==> config.mk <==
export PLATFORM = asap7
export DESIGN_NAME = recip_round_pack
export DESIGN_NICKNAME = d
export VERILOG_FILES = /design/src/rtl/recip_round_pack.sv
export SDC_FILE = /design/constraint.sdc
export NUM_CORES = 1
export LEC_CHECK = 0
export ABC_AREA = 1
export BUFFER_PORTS_ARGS = -buffer_cell BUFx2_ASAP7_75t_R
export CORE_UTILIZATION = 62
export CORNER = TC
export CTS_CLUSTER_DIAMETER = 50
export DETAILED_ROUTE_END_ITERATION = 8
export GPL_TIMING_DRIVEN = 1
export MAX_ROUTING_LAYER = M5
export PLACE_DENSITY = 0.88
export SYNTH_ARGS = -nofsm -noshare
export SYNTH_HDL_FRONTEND = slang
export SYNTH_SLANG_ARGS = --single-unit
==> constraint.sdc <==
# times in ps, capacitances in fF
create_clock -name clk -period 755 [get_ports clk]
set_input_delay 75.5 -clock clk [delete_from_list [all_inputs] [get_ports clk]]
set_output_delay 75.5 -clock clk [all_outputs]
set_load 0.5 [all_outputs]
==> src/rtl/recip_round_pack.sv <==
// -----------------------------------------------------------------------------
// recip_round_pack
//   Final stage of an IEEE-754 reciprocal unit. Takes the raw reciprocal
//   significand from the iterative divider, normalizes and rounds it
//   (round-to-nearest-even), resolves special operands, and packs the result.
//   Two-stage elastic pipeline with valid/ready handshakes on both sides:
//     S1: normalize, round, classify
//     S2: exponent adjust, pack, hold output until downstream accepts
//
// Parameters
//   sig_width  fraction bits of the IEEE format
//   exp_width  exponent bits (bias = 2^(exp_width-1)-1)
//
// Ports
//   clk, reset                  clock, asynchronous active-high reset
//   in_valid / in_ready         upstream handshake
//   sign_in, exp_in, frac_in    original operand fields (frac only for NaN/Inf)
//   quotient                    reciprocal significand, MSB weight 2^0, (0.5,1]
//   guard_bit, round_bit,
//   sticky_bit                  bits below the quotient LSB
//   out_valid / out_ready       downstream handshake
//   result                      packed {sign, exp, frac}
//   flag_inexact, flag_underflow,
//   flag_divzero                exception flags, valid with result
// -----------------------------------------------------------------------------
module recip_round_pack #(
    parameter int sig_width = 23,
    parameter int exp_width = 8
) (
    input  logic                           clk,
    input  logic                           reset,
    input  logic                           in_valid,
    output logic                           in_ready,
    input  logic                           sign_in,
    input  logic [exp_width-1:0]           exp_in,
    input  logic [sig_width-1:0]           frac_in,
    input  logic [sig_width:0]             quotient,
    input  logic                           guard_bit,
    input  logic                           round_bit,
    input  logic                           sticky_bit,
    output logic                           out_valid,
    input  logic                           out_ready,
    output logic [exp_width+sig_width:0]   result,
    output logic                           flag_inexact,
    output logic                           flag_underflow,
    output logic                           flag_divzero
);

    // Exponent arithmetic carries two extra bits: one for sign, one headroom.
    localparam int ew2 = exp_width + 2;
    localparam logic signed [ew2-1:0] two_bias = ew2'((2 ** exp_width) - 2);

    // ---------------------------------------------------------------- handshake
    logic s1_valid, s2_valid;
    logic advance;   // S2 is empty or draining this cycle, so S1 may move up
    logic take;

    assign advance   = ~s2_valid | out_ready;
    assign in_ready  = ~s1_valid | advance;
    assign take      = in_valid & in_ready;
    assign out_valid = s2_valid;

    // ------------------------------------------------ S1 combinational datapath
    logic                  case_b;    // quotient < 1.0, shift left by one
    logic [sig_width:0]    mant;
    logic                  g, s;
    logic                  round_up;
    logic [sig_width+1:0]  mant_sum;
    logic signed [ew2-1:0] e_pre;
    logic                  is_nan, is_inf, is_zero;

    // NOTE: every always_comb output gets a value on every path (here, by
    // assigning defaults first) so no latch is inferred.
    always_comb begin
        case_b = ~quotient[sig_width];
        mant   = quotient;
        g      = guard_bit;
        s      = round_bit | sticky_bit;
        if (case_b) begin
            mant = {quotient[sig_width-1:0], guard_bit};
            g    = round_bit;
            s    = sticky_bit;
        end
    end

    assign round_up = g & (mant[0] | s);
    assign mant_sum = {1'b0, mant} + {{(sig_width+1){1'b0}}, round_up};
    assign e_pre    = two_bias - $signed({2'b00, exp_in})
                               - $signed({{(ew2-1){1'b0}}, case_b});

    assign is_nan  = (&exp_in) & (|frac_in);
    assign is_inf  = (&exp_in) & ~(|frac_in);
    assign is_zero = ~(|exp_in);

    // --------------------------------------------------------------- S1 state
    logic                  s1_sign, s1_nan, s1_inf, s1_zero;
    logic                  s1_carry, s1_inexact;
    logic signed [ew2-1:0] s1_exp;
    logic [sig_width-1:0]  s1_frac;

    // NOTE: sequential state uses non-blocking assignments so every register
    // samples the pre-edge values regardless of statement order.
    always_ff @(posedge clk or posedge reset) begin
        if (reset) begin
            s1_valid   <= 1'b0;
            s1_sign    <= 1'b0;
            s1_nan     <= 1'b0;
            s1_inf     <= 1'b0;
            s1_zero    <= 1'b0;
            s1_carry   <= 1'b0;
            s1_inexact <= 1'b0;
            s1_exp     <= '0;
            s1_frac    <= '0;
        end else if (take) begin
            s1_valid   <= 1'b1;
            s1_sign    <= sign_in;
            s1_nan     <= is_nan;
            s1_inf     <= is_inf;
            s1_zero    <= is_zero;
            // A carry out of the mantissa leaves the low bits all zero,
            // i.e. the mantissa is already 1.0; only the exponent moves.
            s1_carry   <= mant_sum[sig_width+1];
            s1_inexact <= g | s;
            s1_exp     <= e_pre;
            s1_frac    <= mant_sum[sig_width-1:0];
        end else if (advance) begin
            s1_valid   <= 1'b0;
        end
    end

    // ------------------------------------------------ S2 combinational packing
    logic signed [ew2-1:0]        e_fin;
    logic [exp_width+sig_width:0] pack;
    logic                         pk_inexact, pk_underflow, pk_divzero;

    assign e_fin = s1_exp + $signed({{(ew2-1){1'b0}}, s1_carry});

    // Priority: NaN > Inf > zero > normal (with underflow flush).
    always_comb begin
        pack         = {s1_sign, e_fin[exp_width-1:0], s1_frac};
        pk_inexact   = s1_inexact;
        pk_underflow = 1'b0;
        pk_divzero   = 1'b0;
        if (s1_nan) begin
            pack       = {1'b0, {exp_width{1'b1}}, 1'b1, {(sig_width-1){1'b0}}};
            pk_inexact = 1'b0;
        end else if (s1_inf) begin
            pack       = {s1_sign, {(exp_width+sig_width){1'b0}}};
            pk_inexact = 1'b0;
        end else if (s1_zero) begin
            pack       = {s1_sign, {exp_width{1'b1}}, {sig_width{1'b0}}};
            pk_inexact = 1'b0;
            pk_divzero = 1'b1;
        end else if (e_fin <= 0) begin
            pack         = {s1_sign, {(exp_width+sig_width){1'b0}}};
            pk_inexact   = 1'b1;
            pk_underflow = 1'b1;
        end
    end

    // --------------------------------------------------------------- S2 state
    // NOTE: the output data registers are reset as well, because the result
    // and flags must read zero while reset is held.
    always_ff @(posedge clk or posedge reset) begin
        if (reset) begin
            s2_valid       <= 1'b0;
            result         <= '0;
            flag_inexact   <= 1'b0;
            flag_underflow <= 1'b0;
            flag_divzero   <= 1'b0;
        end else if (advance) begin
            s2_valid <= s1_valid;
            if (s1_valid) begin
                result         <= pack;
                flag_inexact   <= pk_inexact;
                flag_underflow <= pk_underflow;
                flag_divzero   <= pk_divzero;
            end
        end
    end

endmodule

==> asap7_excerpts/config.mk <==
# From asap7/config.mk (excerpt)
# A value set with ?= is a default, which the design's own settings replace.
export DONT_USE_CELLS          = *x1p*_ASAP7* *xp*_ASAP7*
export DONT_USE_CELLS          += SDF* ICG*
export IO_PLACER_H             ?= M4
export IO_PLACER_V             ?= M5
export MIN_ROUTING_LAYER       ?= M2
export MIN_CLK_ROUTING_LAYER   ?= M4
export MAX_ROUTING_LAYER       ?= M7
==> asap7_excerpts/tech.lef <==
# From asap7/lef/asap7_tech_1x_201209.lef (excerpt)
LAYER M1
  TYPE ROUTING ;
  DIRECTION VERTICAL ;
  PITCH 0.036 ;
  WIDTH 0.018 ;
END M1
LAYER M2
  TYPE ROUTING ;
  DIRECTION HORIZONTAL ;
  WIDTH 0.018 ;
  PITCH 0.045 0.036 ;
END M2
LAYER M3
  TYPE ROUTING ;
  DIRECTION VERTICAL ;
  PITCH 0.036 ;
  WIDTH 0.018 ;
END M3
LAYER M4
  TYPE ROUTING ;
  DIRECTION HORIZONTAL ;
  PITCH 0.048 ;
  WIDTH 0.024 ;
END M4
LAYER M5
  TYPE ROUTING ;
  DIRECTION VERTICAL ;
  PITCH 0.048 ;
  WIDTH 0.024 ;
END M5
LAYER M6
  TYPE ROUTING ;
  DIRECTION HORIZONTAL ;
  PITCH 0.064 ;
  WIDTH 0.032 ;
END M6
LAYER M7
  TYPE ROUTING ;
  DIRECTION VERTICAL ;
  PITCH 0.064 ;
  WIDTH 0.032 ;
  TYPE ROUTING ;
  DIRECTION VERTICAL ;
END M7
# From asap7/lef/asap7sc7p5t_28_R_1x_220121a.lef (excerpt)
SITE asap7sc7p5t
  CLASS CORE ;
  SIZE 0.054 BY 0.270 ;
END asap7sc7p5t
==> asap7_excerpts/setRC.tcl <==
# From asap7/setRC.tcl (excerpt)
# kohm/um and fF/um, for estimates until the routed wires are extracted.
set_layer_rc -layer M2 -resistance 4.62311E-02 -capacitance 1.84542E-01
set_layer_rc -layer M3 -resistance 3.63251E-02 -capacitance 1.53955E-01
set_layer_rc -layer M4 -resistance 2.03083E-02 -capacitance 1.89434E-01
set_layer_rc -layer M5 -resistance 1.93005E-02 -capacitance 1.71593E-01
set_layer_rc -layer M6 -resistance 1.18619E-02 -capacitance 1.76146E-01
set_layer_rc -layer M7 -resistance 1.25311E-02 -capacitance 1.47030E-01
set_wire_rc -signal -resistance 3.23151E-02 -capacitance 1.73323E-01
set_wire_rc -clock -resistance 5.13971E-02 -capacitance 1.44549E-01
==> asap7_excerpts/cells.lib <==
/* Excerpt of the cell library that the flow read, with its values unchanged. It holds, for a
   selection of cell families, the type with the most total area after synthesis (run 1). It also
   covers part of the worst setup path after synthesis (run 1). Some of that path's arcs have their
   delay table, with only the index points near the path's slews and loads. Of an arc's conditions,
   only those that set its delay on the path are kept. All files have the units and conditions of
   the first. Other cells, attributes and tables are omitted. */
/* asap7/lib/NLDM/asap7sc7p5t_AO_RVT_TT_nldm_211120.lib.gz */
library (asap7sc7p5t_AO_RVT_TT_nldm_211120) {
  delay_model : table_lookup;
  capacitive_load_unit (1,ff);
  leakage_power_unit : "1pW";
  time_unit : "1ps";
  voltage_unit : "1V";
  nom_temperature : 25;
  nom_voltage : 0.7;
  operating_conditions (PVT_0P7V_25C) {
    process : 1;
    temperature : 25;
    voltage : 0.7;
  }
  lu_table_template (delay_template_7x7_x1) {
    variable_1 : input_net_transition;
    variable_2 : total_output_net_capacitance;
  }
  cell (AO22x1_ASAP7_75t_R) {
    area : 0.13122;
    leakage_power () {
      value : 109.675;
    }
    pin (Y) {
      direction : output;
      function : "(A1 * A2) + (B1 * B2)";
    }
    pin (A1) {
      direction : input;
      capacitance : 0.373286;
    }
    pin (A2) {
      direction : input;
      capacitance : 0.408576;
    }
    pin (B1) {
      direction : input;
      capacitance : 0.396932;
    }
    pin (B2) {
      direction : input;
      capacitance : 0.423442;
    }
  }
  cell (AOI211x1_ASAP7_75t_R) {
    area : 0.17496;
    pin (Y) {
      direction : output;
      function : "(!A1 * !B * !C) + (!A2 * !B * !C)";
      timing () {
        related_pin : "B";
        timing_sense : negative_unate;
        timing_type : combinational;
        when : "(!A1 * A2 * !C)";
        cell_fall (delay_template_7x7_x1) {
          index_1 ("20, 40, 80");
          index_2 ("5.76, 11.52");
          values ( \
            "30.0194, 48.8013", \
            "37.2321, 56.0603", \
            "50.2277, 70.6533" \
          );
        }
      }
    }
    pin (A1) {
      direction : input;
      capacitance : 0.821352;
    }
    pin (A2) {
      direction : input;
      capacitance : 0.905058;
    }
    pin (B) {
      direction : input;
      capacitance : 0.880672;
    }
    pin (C) {
      direction : input;
      capacitance : 0.96419;
    }
  }
  cell (AOI21x1_ASAP7_75t_R) {
    area : 0.11664;
    pin (Y) {
      direction : output;
      function : "(!A1 * !B) + (!A2 * !B)";
      timing () {
        related_pin : "A2";
        timing_sense : negative_unate;
        timing_type : combinational;
        cell_rise (delay_template_7x7_x1) {
          index_1 ("5, 10, 20, 40");
          index_2 ("0.36, 0.72");
          values ( \
            "8.81627, 10.2534", \
            "10.205, 11.6247", \
            "12.4691, 14.1163", \
            "15.6743, 17.6764" \
          );
        }
      }
    }
    pin (A1) {
      direction : input;
      capacitance : 1.11252;
    }
    pin (A2) {
      direction : input;
      capacitance : 0.963289;
    }
    pin (B) {
      direction : input;
      capacitance : 1.13437;
    }
  }
}
/* asap7/lib/NLDM/asap7sc7p5t_INVBUF_RVT_TT_nldm_220122.lib.gz */
library (asap7sc7p5t_INVBUF_RVT_TT_nldm_211120) {
  lu_table_template (delay_template_7x7_x1) {
    variable_1 : input_net_transition;
    variable_2 : total_output_net_capacitance;
  }
  cell (BUFx6f_ASAP7_75t_R) {
    area : 0.1458;
    pin (Y) {
      direction : output;
      function : "A";
      timing () {
        related_pin : "A";
        timing_sense : positive_unate;
        timing_type : combinational;
        cell_fall (delay_template_7x7_x1) {
          index_1 ("5, 10");
          index_2 ("2.88, 5.76, 11.52");
          values ( \
            "15.8558, 18.1043, 21.8641", \
            "17.6858, 19.9362, 23.7036" \
          );
        }
      }
    }
    pin (A) {
      direction : input;
      capacitance : 1.20287;
    }
  }
  cell (INVx1_ASAP7_75t_R) {
    area : 0.04374;
    leakage_power () {
      value : 51.1588;
    }
    pin (Y) {
      direction : output;
      function : "!A";
    }
    pin (A) {
      direction : input;
      capacitance : 0.619928;
    }
  }
}
/* asap7/lib/NLDM/asap7sc7p5t_SEQ_RVT_TT_nldm_220123.lib */
library (asap7sc7p5t_SEQ_RVT_TT_nldm_220123) {
  cell (DFFASRHQNx1_ASAP7_75t_R) {
    area : 0.37908;
    leakage_power () {
      value : 288.555;
    }
    pin (QN) {
      direction : output;
      function : "IQN";
    }
    pin (CLK) {
      direction : input;
      capacitance : 0.462899;
    }
    pin (D) {
      direction : input;
      capacitance : 0.561679;
    }
    pin (RESETN) {
      direction : input;
      capacitance : 0.73979;
    }
    pin (SETN) {
      direction : input;
      capacitance : 1.07945;
    }
    ff (IQN,IQNN) {
      clear : "!SETN";
      clocked_on : "CLK";
      next_state : "!D";
      preset : "!RESETN";
    }
  }
}
/* asap7/lib/NLDM/asap7sc7p5t_SIMPLE_RVT_TT_nldm_211120.lib.gz */
library (asap7sc7p5t_SIMPLE_RVT_TT_nldm_211120) {
  lu_table_template (delay_template_7x7_x1) {
    variable_1 : input_net_transition;
    variable_2 : total_output_net_capacitance;
  }
  cell (NAND3x2_ASAP7_75t_R) {
    area : 0.2916;
    pin (Y) {
      direction : output;
      function : "(!A) + (!B) + (!C)";
      timing () {
        related_pin : "A";
        timing_sense : negative_unate;
        timing_type : combinational;
        cell_rise (delay_template_7x7_x1) {
          index_1 ("20, 40, 80, 160");
          index_2 ("1.44, 2.88, 5.76, 11.52, 23.04");
          values ( \
            "15.0663, 18.3944, 24.4955, 36.3726, 59.4762", \
            "19.9792, 24.3837, 31.6093, 43.3951, 66.7025", \
            "27.0679, 33.1407, 42.8769, 57.9245, 81.8119", \
            "37.7032, 45.8685, 59.0778, 79.4407, 110.022" \
          );
        }
      }
    }
    pin (A) {
      direction : input;
      capacitance : 2.64384;
    }
    pin (B) {
      direction : input;
      capacitance : 2.58437;
    }
    pin (C) {
      direction : input;
      capacitance : 2.38467;
    }
  }
  cell (NOR2x1_ASAP7_75t_R) {
    area : 0.08748;
    leakage_power () {
      value : 82.0628;
    }
    pin (Y) {
      direction : output;
      function : "(!A * !B)";
      timing () {
        related_pin : "A";
        timing_sense : negative_unate;
        timing_type : combinational;
        cell_rise (delay_template_7x7_x1) {
          index_1 ("10, 20");
          index_2 ("1.44, 2.88");
          values ( \
            "13.9278, 19.6124", \
            "16.6966, 22.4117" \
          );
        }
      }
    }
    pin (A) {
      direction : input;
      capacitance : 1.00136;
    }
    pin (B) {
      direction : input;
      capacitance : 1.01718;
    }
  }
  cell (NOR3x1_ASAP7_75t_R) {
    area : 0.16038;
    pin (Y) {
      direction : output;
      function : "(!A * !B * !C)";
      timing () {
        related_pin : "A";
        timing_sense : negative_unate;
        timing_type : combinational;
        cell_fall (delay_template_7x7_x1) {
          index_1 ("20, 40, 80");
          index_2 ("1.44, 2.88");
          values ( \
            "16.1143, 21.1043", \
            "21.0426, 27.5127", \
            "27.9896, 36.6271" \
          );
        }
      }
    }
    pin (A) {
      direction : input;
      capacitance : 1.31584;
    }
    pin (B) {
      direction : input;
      capacitance : 1.27821;
    }
    pin (C) {
      direction : input;
      capacitance : 1.2352;
    }
  }
  cell (XOR2x2_ASAP7_75t_R) {
    area : 0.16038;
    pin (Y) {
      direction : output;
      function : "(A * !B) + (!A * B)";
      timing () {
        related_pin : "A";
        timing_sense : positive_unate;
        timing_type : combinational;
        when : "!B";
        cell_fall (delay_template_7x7_x1) {
          index_1 ("20, 40");
          index_2 ("1.44, 2.88");
          values ( \
            "30.7629, 34.3756", \
            "37.2892, 40.904" \
          );
        }
      }
    }
    pin (A) {
      direction : input;
      capacitance : 0.920837;
    }
    pin (B) {
      direction : input;
      capacitance : 0.972031;
    }
  }
}
# --- The excerpt's cells in the synthesized netlist (run 1) ---
synth_cells_by_type:
  columns: ["cell_type", "count", "total_area_um2"]
  rows:
  - ["DFFASRHQNx1", 75, 28.431]
  - ["NOR2x1", 80, 6.998]
  - ["INVx1", 109, 4.768]
  - ["AO22x1", 31, 4.068]
  - ["XOR2x2", 17, 2.726]
  - ["AOI21x1", 19, 2.216]
  - ["NAND3x2", 3, 0.875]
  - ["NOR3x1", 5, 0.802]
  - ["AOI211x1", 3, 0.525]
  - ["BUFx6f", 1, 0.146]
  - ["types not in the excerpt (25)", 205, 20.281]
  - ["total", 548, 71.836]

# --- Worst setup path after synthesis (run 1), arc by arc ---
# Ideal clock, no wire load.
synth_path_start:
  kind: "input to register"
  port_arrival_ps: 75.5
synth_path_arcs:
  columns: ["cell_type", "arc", "edge_in_out", "input_transition_ps", "fanout", "load_cap_fF", "arc_delay_ps", "out_arrival_ps"]
  rows:
  - ["BUFx6f", "A to Y", "fall to fall", 0.0, 10, 8.30, 17.9, 93.4]
  - ["NOR2x1", "A to Y", "fall to rise", 14.1, 2, 2.00, 17.3, 110.7]
  - ["AOI211x1", "B to Y", "rise to fall", 22.1, 4, 6.70, 33.8, 144.6]
  - ["NAND3x2", "A to Y", "fall to rise", 92.9, 6, 7.53, 50.4, 194.9]
  - ["NOR3x2", "A to Y", "rise to fall", 57.1, 4, 5.20, 30.3, 225.3]
  - ["NAND3x2", "A to Y", "fall to rise", 33.9, 4, 4.16, 25.6, 250.9]
  - ["NOR3x1", "A to Y", "rise to fall", 34.0, 2, 1.94, 21.6, 272.5]
  - ["XOR2x2", "A to Y", "fall to fall", 27.1, 1, 0.96, 31.9, 304.4]
  - ["AOI21x1", "A2 to Y", "fall to rise", 10.5, 1, 0.56, 11.1, 315.5]
synth_capture:
  arrival_time_ps: 315.5
  required_time_ps: 729.9
  setup_slack_ps: 414.4

==> flow_summary.yaml, run 1 <==
floorplanning:
  coreArea_sq_um: 113
  boundaryPins: 100
  std_cell_rows: 39
  die_area_sq_um: 163
  die_w_um: 12.8
  initial_core_util: 0.638
  dieHeight_um: 12.8
logic_synthesis:
  yosysWarningCount: 1
  synth_top_area_cell: "DFFASRHQNx1"
  synth_area_sq_um: 71.8
  syn_inst: 548
  yosys_register_bits: 75
  synthTopCellsByArea: "DFFASRHQNx1 40%, NOR2x1 9.7%, INVx1 6.6%"
  synth_top_area_share: 0.396
  ys_types: 35
  synth_seq_area_share: 0.396
  syn_avg_cell_area_sq_um: 0.131
global_route:
  grt-ovfl-total: 0
  grt_pass1_wl_um: 2140
  grt_pass1_vias: 4751
  grt_util_all_layers: 0.127
  grt_max_degree: 76
worst_setup_path:
  arrival_ps: 464
  cp-start-kind: "primary input"
  critPathSlowestCell: "BUFx2"
  crit_required_ps: 797
  path_delay_family: "simple AND/OR/NAND/NOR gates"
  cpMostUsedCell: "NAND3x2"
  worst-path-buf-inv: 1
  cp_max_fo: 50
  critPathKind: "primary input to flip-flop"
  slowest_delay_ps: 100
  crit_path_cell_trace: "BUFx2, AOI211x1, NAND3x2, NOR3x2, NAND3x2, NOR3x1, XOR2x2, AOI21x1"
  cp-end-kind: "flip-flop"
timing:
  rsz0062_at_grt: "false"
  setup_ws_ps: 333
  drv_slew: 0
  setup_tns_ps: 0
  fmax_mhz: 2370
  slew_headroom: 0.274
  hold_viol: 0
  post-route-period-util: 0.559
  finClkSkew_ps: 4.81
  tightest_slew_ps: 232
  finalWorstPathRequiredPeriod_ps: 422
  finalSetupViolCount: 0
placement:
  numPortBuffers: 99
  placed_cell_area_sq_um: 83.0
  routabilityCongestion: 0.608
  pre_cts_ws_ps: 265
  dpl.hpwl_um: 1030
  dpl.cell_count: 778
final_layout:
  largest-register: "result"
  mostFrequentLayoutCell: "INVx1"
  largest_reg_flops: 32
  diodes: 0
  nets: 775
  layout_common_cells: "108 x INVx1, 100 x BUFx2, 80 x NOR2x1"
  area_delta_synth_final_pct: 17.8
  top_regs: "result: 32 flops, s1_frac: 23 flops, s1_exp: 9 flops"
  instances_no_fill: 794
  final_layout_size_suffix_gt1_frac: 0.250
  fin_util: 0.751
  fin_area_sq_um: 84.6
clock_tree:
  htree_num_levels: 3
  hold_buffers: 0
  cts_sinks: 75
  cts_resized: 0
  postCtsSetupBuffers: 0
  clk_latency_ps: 64
  clock_path_buffers: 2
  cts_tree: "done"
  cts_root_buffer: "BUFx4"
  numCtsBuffers: 9
  path_clk_slew_ps: 25
pwr:
  swShare: 0.349
  combPwrFrac: 0.334
  seq_power_share: 0.427
  leakagePower_nw: 50.5
  power_frac_clock: 0.239
  p_int_mw: 0.201
  max-vdd-ir-drop_uv: 1890
  p_switching_mw: 0.108
  p_per_area_nw_per_um2: 3660
drt:
  drc_errors: 0
  dr.pass1.iters: 3
  drt-m2-wl_um: 500
  routed_via_density: 6.23
  vias: 4950
  ant_nets: 0
  wl_m4_um: 144
  wl_um: 1250
  drtIter0Drc: 131
  dr_wl_m3_um: 567
  detail_route.wl_per_cell_um: 1.57
worst_hold_path:
  hp-class: "primary input to flip-flop"
run:
  drv_cap: 0
outcome:
  status: "finished clean"
==> cell families (layout without fill, tap and decap cells) <==
| group | count (synthesis) | after routing | share of synthesized area |
|---|---|---|---|
| compound gates | 125 | 125 | 0.201 |
| xor+xnor | 20 | 20 | 0.0447 |
| fa+ha+maj | 1 | 1 | 0.00284 |
| buf+inv | 132 | 226 | 0.0911 |
| flops | 75 | 75 | 0.396 |
| other cells | 1 | 75 | 0.000609 |
| simple gates | 194 | 194 | 0.264 |
==> path summary, 6_finish.rpt <==
kind                                   start             end  slack (ps)  cells after the start
worst max-delay path            quotient[23]     s1_frac[19]         333                      8
worst min-delay path               out_ready       out_valid          21                      2
worst max register to register      s1_carry  flag_underflow         345                      8
worst min register to register   s1_frac[12]     s1_frac[12]          58                      1
max in group asynchronous              reset     s1_frac[22]         631                      3
min in group asynchronous              reset      result[29]          64                      3
==> cell usage after synthesis <==
cell,number
AO221x1,1
AO22x1,31
NOR3x2,2
OR4x1,3
OAI21x1,13
NOR3x1,5
AOI22x1,5
BUFx3,2
OR2x2,2
NAND2x2,1
OAI22x1,6
TIEHIx1,1
OA21x2,10
INVx1,109
FAx1,1
BUFx6f,1
AOI21x1,19
AO32x1,1
DFFASRHQNx1,75
BUFx2,20
AO21x1,35
AND5x1,2
AND4x1,1
NAND3x2,3
NAND3x1,5
XNOR2x2,3
AND3x1,19
AOI211x1,3
NAND2x1,39
OA22x2,1
OR3x1,7
AND2x2,22
XOR2x2,17
OR5x1,3
NOR2x1,80
==> routing by layer <==
metal,global-route usage,vias up,share of wire
M3,0.176,319,0.46
M7,-,-,0
M1,-,1998,-
M6,-,0,0
M4,0.0265,37,0.12
M2,0.257,2596,0.40
M5,0.0226,0,0.026
==> per-stage QoR <==
| stage | hold WS [ps] | power [mW] |
|---|---|---|
| 3_3_place_gp | 58.6 | 0.236 |
| 5_1_grt | 17.3 | 0.321 |
| 6_report | 20.9 | 0.309 |
| 3_5_place_dp | 59.4 | 0.239 |
| 4_1_cts | 20.7 | 0.310 |
| 2_1_floorplan | 56.4 | 0.211 |
==> power by group through the flow <==
stage	Combinational, mW	Clock [mW]	Sequential [mW]
3_5_place_dp	0.104	0	0.135
6_report	0.103	0.0739	0.132
2_1_floorplan	0.0769	0	0.134
3_3_place_gp	0.102	0	0.134
4_1_cts	0.104	0.0739	0.132
5_1_grt	0.110	0.0781	0.133
==> cell type report <==
type	count	area, sq um
Clock inverter	5	0.437
Multi-Input combinational cell	340	36.8
Tap cell	78	2.27
Sequential cell	75	28.4
Inverter	109	4.78
Tie cell	75	3.28
Fill cell	581	28.0
Timing Repair Buffer	101	7.39
Clock buffer	11	1.20
No activity file was read; power rests on OpenSTA's default activity.
==> inputs of run 2 (changes only) <==
CORE_UTILIZATION = 52   (was 62)
PLACE_DENSITY = 0.79   (was 0.88)
clock period = 350 ps   (was 755 ps; I/O delays follow)
==> flow_summary.yaml, run 2 (synthesis results as in run 1) <==
outcome:
  status: "finished clean"
final_layout:
  final_layout_size_suffix_gt1_frac: 0.268
  top_regs: "result: 32 flops, s1_frac: 23 flops, s1_exp: 9 flops"
  diodes: 0
  nets: 793
  fillers: 756
  largest_reg_flops: 32
  layout_common_cells: "108 x INVx1, 104 x BUFx2, 80 x NOR2x1"
  largest-register: "result"
  mostFrequentLayoutCell: "INVx1"
  area_delta_synth_final_pct: 21.1
  fin_util: 0.640
  fin_area_sq_um: 87.0
drt:
  dr.pass1.iters: 3
  ant_nets: 0
  drc_errors: 0
  detail_route.wl_per_cell_um: 1.57
  drtIter0Drc: 68
  wl_um: 1280
  vias: 5034
  routed_via_density: 6.14
placement:
  placed_cell_area_sq_um: 84.8
  numPortBuffers: 99
  dpl.hpwl_um: 1060
  routabilityCongestion: 0.593
floorplanning:
  std_cell_rows: 43
  dieHeight_um: 13.8
  initial_core_util: 0.528
  die_w_um: 13.8
  boundaryPins: 100
  die_area_sq_um: 189
  coreArea_sq_um: 136
timing:
  setup_tns_ps: 0
  fmax_mhz: 3020
  tightest_slew_ps: 139
  finalWorstPathRequiredPeriod_ps: 331
  post-route-period-util: 0.947
  finalSetupViolCount: 0
  hold_viol: 0
  slew_headroom: 0.564
  rsz0062_at_grt: "false"
  finClkSkew_ps: 4.31
  drv_slew: 0
global_route:
  grt_pass1_wl_um: 2160
  grt_util_all_layers: 0.111
  grt_max_degree: 76
  grt_pass1_vias: 4794
  grt-ovfl-total: 0
worst_setup_path:
  critPathKind: "flip-flop to flip-flop"
  cp_max_fo: 30
  crit_required_ps: 395
  arrival_ps: 376
  cp-start-kind: "flip-flop"
  cp-end-kind: "flip-flop"
clock_tree:
  clk_latency_ps: 63
  cts_sinks: 75
  numCtsBuffers: 9
  cts_resized: 0
  clock_path_buffers: 2
  path_clk_slew_ps: 24
  htree_num_levels: 3
  cts_tree: "done"
  cts_root_buffer: "BUFx4"
pwr:
  max-vdd-ir-drop_uv: 3250
  p_per_area_nw_per_um2: 8010
  leakagePower_nw: 54.0
worst_hold_path:
  hp-class: "primary input to async pin"
run:
  drv_cap: 0
-- run 2: worst max-delay path, cell delays in order, from the launching register on --
cell and delay (ps):
DFFASRHQNx1 75, NOR2x1 25, AND3x1 32, AND3x1 46
AND2x2 29, OA21x2 22, AOI21x1 12, BUFx6f 29
INVx1 17, AO22x1 23
-- run 2: worst paths after layout --
check	from	to	slack, ps	cells after the start
hold / removal	reset	result[30]	2	3
hold reg to reg	s1_frac[2]	s1_frac[2]	58	1
setup reg to reg	s1_exp[4]	flag_underflow	19	9
max in group asynchronous	reset	s1_frac[21]	301	3
setup / recovery	s1_exp[4]	flag_underflow	19	9
min in group clk	quotient[3]	s1_frac[3]	3	3
-- run 2: layout make-up --
type	instances	area, sq um	area share
clock buffers	14	1.81	0.0208
inverters	109	4.78	0.0550
clock inverters	2	0.146	0.00168
repair buffers	119	9.26	0.106
tie cells	75	3.28	0.0377
flip-flops and latches	75	28.4	0.327
multi-input cells	340	36.8	0.423
well taps	86	2.51	0.0288
-- run 2: report_power, final --
part | leakage, nW | internal, mW | switching, mW
registers | 12.8 | 0.262 | 0.0227
clock network | 2.52 | 0.0988 | 0.0859
logic | 38.7 | 0.108 | 0.120
total | 54.0 | 0.469 | 0.228
-- run 2: stage by stage --
stage	total power, mW	instances	hold slack [ps]	setup slack (ps)
after floorplan	0.454	622	31.8	22.6
after global placement	0.515	800	50.3	11.6
after detailed placement	0.519	800	51.2	5.24
after CTS	0.700	820	3.85	20.0
after global routing	0.723	820	2.46	6.99
final	0.697	820	2.11	18.6
-- run 2: metal layers --
| layer | GRT usage | wire, um | up-vias |
|---|---|---|---|
| M7 | - | 0 | - |
| M6 | - | 0 | 0 |
| M5 | 0.0318 | 56 | 0 |
| M4 | 0.0186 | 112 | 66 |
| M3 | 0.158 | 593 | 286 |
| M2 | 0.212 | 522 | 2649 |
| M1 | - | - | 2033 |
-- run 2: what timing repair did --
item / in CTS / in global routing
hold endpoints to repair: 3 / 0
hold buffers: 4 / 0
setup buffers: 0 / 0
==> inputs of run 3 (changes only) <==
CORE_UTILIZATION = 53   (was 52)
CTS_BUF_LIST = BUFx2_ASAP7_75t_R BUFx4_ASAP7_75t_R BUFx8_ASAP7_75t_R   (was unset)
PLACE_DENSITY = 0.8   (was 0.79)
==> flow_summary.yaml, run 3 (synthesis results as in run 1) <==
timing:
  finClkSkew_ps: 4.36
  hold_viol: 0
  drv_slew: 0
  setup_tns_ps: 0
  finalWorstPathRequiredPeriod_ps: 335
  fmax_mhz: 2990
  post-route-period-util: 0.957
  finalSetupViolCount: 0
  rsz0062_at_grt: "false"
  slew_headroom: 0.481
  tightest_slew_ps: 166
final_layout:
  multiInputGateArea_sq_um: 36.8
  layout_common_cells: "108 x INVx1, 107 x BUFx2, 80 x NOR2x1"
  fin_area_sq_um: 86.8
  mostFrequentLayoutCell: "INVx1"
  largest_reg_flops: 32
  area_delta_synth_final_pct: 20.8
  nets: 796
  final_layout_size_suffix_gt1_frac: 0.271
  fin_util: 0.659
  register_area_sq_um: 28.4
  largest-register: "result"
  instances_no_fill: 821
  fillers: 706
  top_regs: "result: 32 flops, s1_frac: 23 flops, s1_exp: 9 flops"
  diodes: 0
drt:
  drc_errors: 0
  wl_m4_um: 141
  routed_via_density: 6.07
  wl_um: 1270
  vias: 4981
  ant_nets: 0
  dr.pass1.iters: 4
  drt-m2-wl_um: 516
  detail_route.wl_per_cell_um: 1.55
  dr_wl_m3_um: 565
  drtIter0Drc: 79
floorplanning:
  initial_core_util: 0.546
  dieHeight_um: 13.6
  die_w_um: 13.6
  die_area_sq_um: 186
  boundaryPins: 100
  coreArea_sq_um: 132
  std_cell_rows: 42
worst_setup_path:
  cp-end-kind: "flip-flop"
  arrival_ps: 378
  critPathSlowestCell: "DFFASRHQNx1"
  worst-path-buf-inv: 2
  critPathKind: "flip-flop to flip-flop"
  slowest_delay_ps: 75
  path_delay_family: "simple AND/OR/NAND/NOR gates"
  crit_required_ps: 393
  crit_path_cell_trace: "NOR2x1, AND3x1, AND3x1, AND2x2, OA21x2, AOI21x1, BUFx6f, INVx1, AO22x1"
  cpMostUsedCell: "AND3x1"
  cp_max_fo: 30
  cp-start-kind: "flip-flop"
run:
  drv_cap: 0
pwr:
  seq_power_share: 0.426
  p_int_mw: 0.446
  p_per_area_nw_per_um2: 7700
  power_frac_clock: 0.232
  p_switching_mw: 0.222
  leakagePower_nw: 53.5
  swShare: 0.333
  combPwrFrac: 0.342
  max-vdd-ir-drop_uv: 2890
clock_tree:
  numCtsBuffers: 9
  clock_path_buffers: 2
  clk_latency_ps: 62
  cts_tree: "done"
  path_clk_slew_ps: 22
  cts_resized: 0
  htree_num_levels: 3
  cts_sinks: 75
  hold_buffers: 4
  postCtsSetupBuffers: 0
  cts_root_buffer: "BUFx4"
global_route:
  grt_util_all_layers: 0.116
  grt_pass1_wl_um: 2150
  grt-ovfl-total: 0
  grt_pass1_vias: 4766
  grt_max_degree: 76
placement:
  numPortBuffers: 99
  dpl.cell_count: 800
  dpl.hpwl_um: 1060
  routabilityCongestion: 0.601
  placed_cell_area_sq_um: 84.8
outcome:
  status: "finished clean"
worst_hold_path:
  hp-class: "primary input to flip-flop"
-- run 3: changes by cell type in the layout (fill, tap and decap cells not counted), sizes merged --
cell	change
BUF	+3
-- run 3: worst min-delay path, stage by stage --
cell and delay (ps):
BUFx2 18, AOI211x1 17, OAI22x1 10
-- run 3: metal layers --
metal	GRT usage	part of all wire
M2	0.227	0.41
M3	0.164	0.44
M4	0.0168	0.11
M5	0.0331	0.039
M6	-	0
M7	-	0
-- run 3: layout make-up --
class	count	area share
tie cells	75	0.0378
clock inverters	2	0.00134
well taps	84	0.0282
multi-input cells	340	0.424
clock buffers	14	0.0171
flip-flops and latches	75	0.328
inverters	109	0.0551
repair buffers	122	0.109
-- run 3: worst paths after layout --
kind                                   from        endpoint  slack (ps)  cells past startpoint
worst max-delay path              s1_exp[4]  flag_underflow          15                      9
worst min-delay path            quotient[3]      s1_frac[3]           4                      3
worst max register to register    s1_exp[4]  flag_underflow          15                      9
worst min register to register   s1_frac[4]      s1_frac[4]          58                      1
max in group asynchronous             reset       result[2]         279                      4
min in group asynchronous             reset      result[29]          14                      4
-- run 3: power by group through the flow --
stage          clock network (mW)  registers (mW)  logic (mW)
3_3_place_gp                    0           0.290       0.225
2_1_floorplan                   0           0.288       0.166
4_1_cts                     0.157           0.285       0.230
6_report                    0.155           0.285       0.228
5_1_grt                     0.164           0.287       0.243
3_5_place_dp                    0           0.291       0.229
-- run 3: metrics by stage --
stage          setup WS, ps  hold WS, ps  power [mW]
6_report               15.2         3.67       0.668
5_1_grt                7.03         2.39       0.694
4_1_cts                17.8         2.14       0.672
3_5_place_dp          -5.36         51.1       0.520
3_3_place_gp           2.74         50.1       0.516
2_1_floorplan          22.6         31.8       0.454
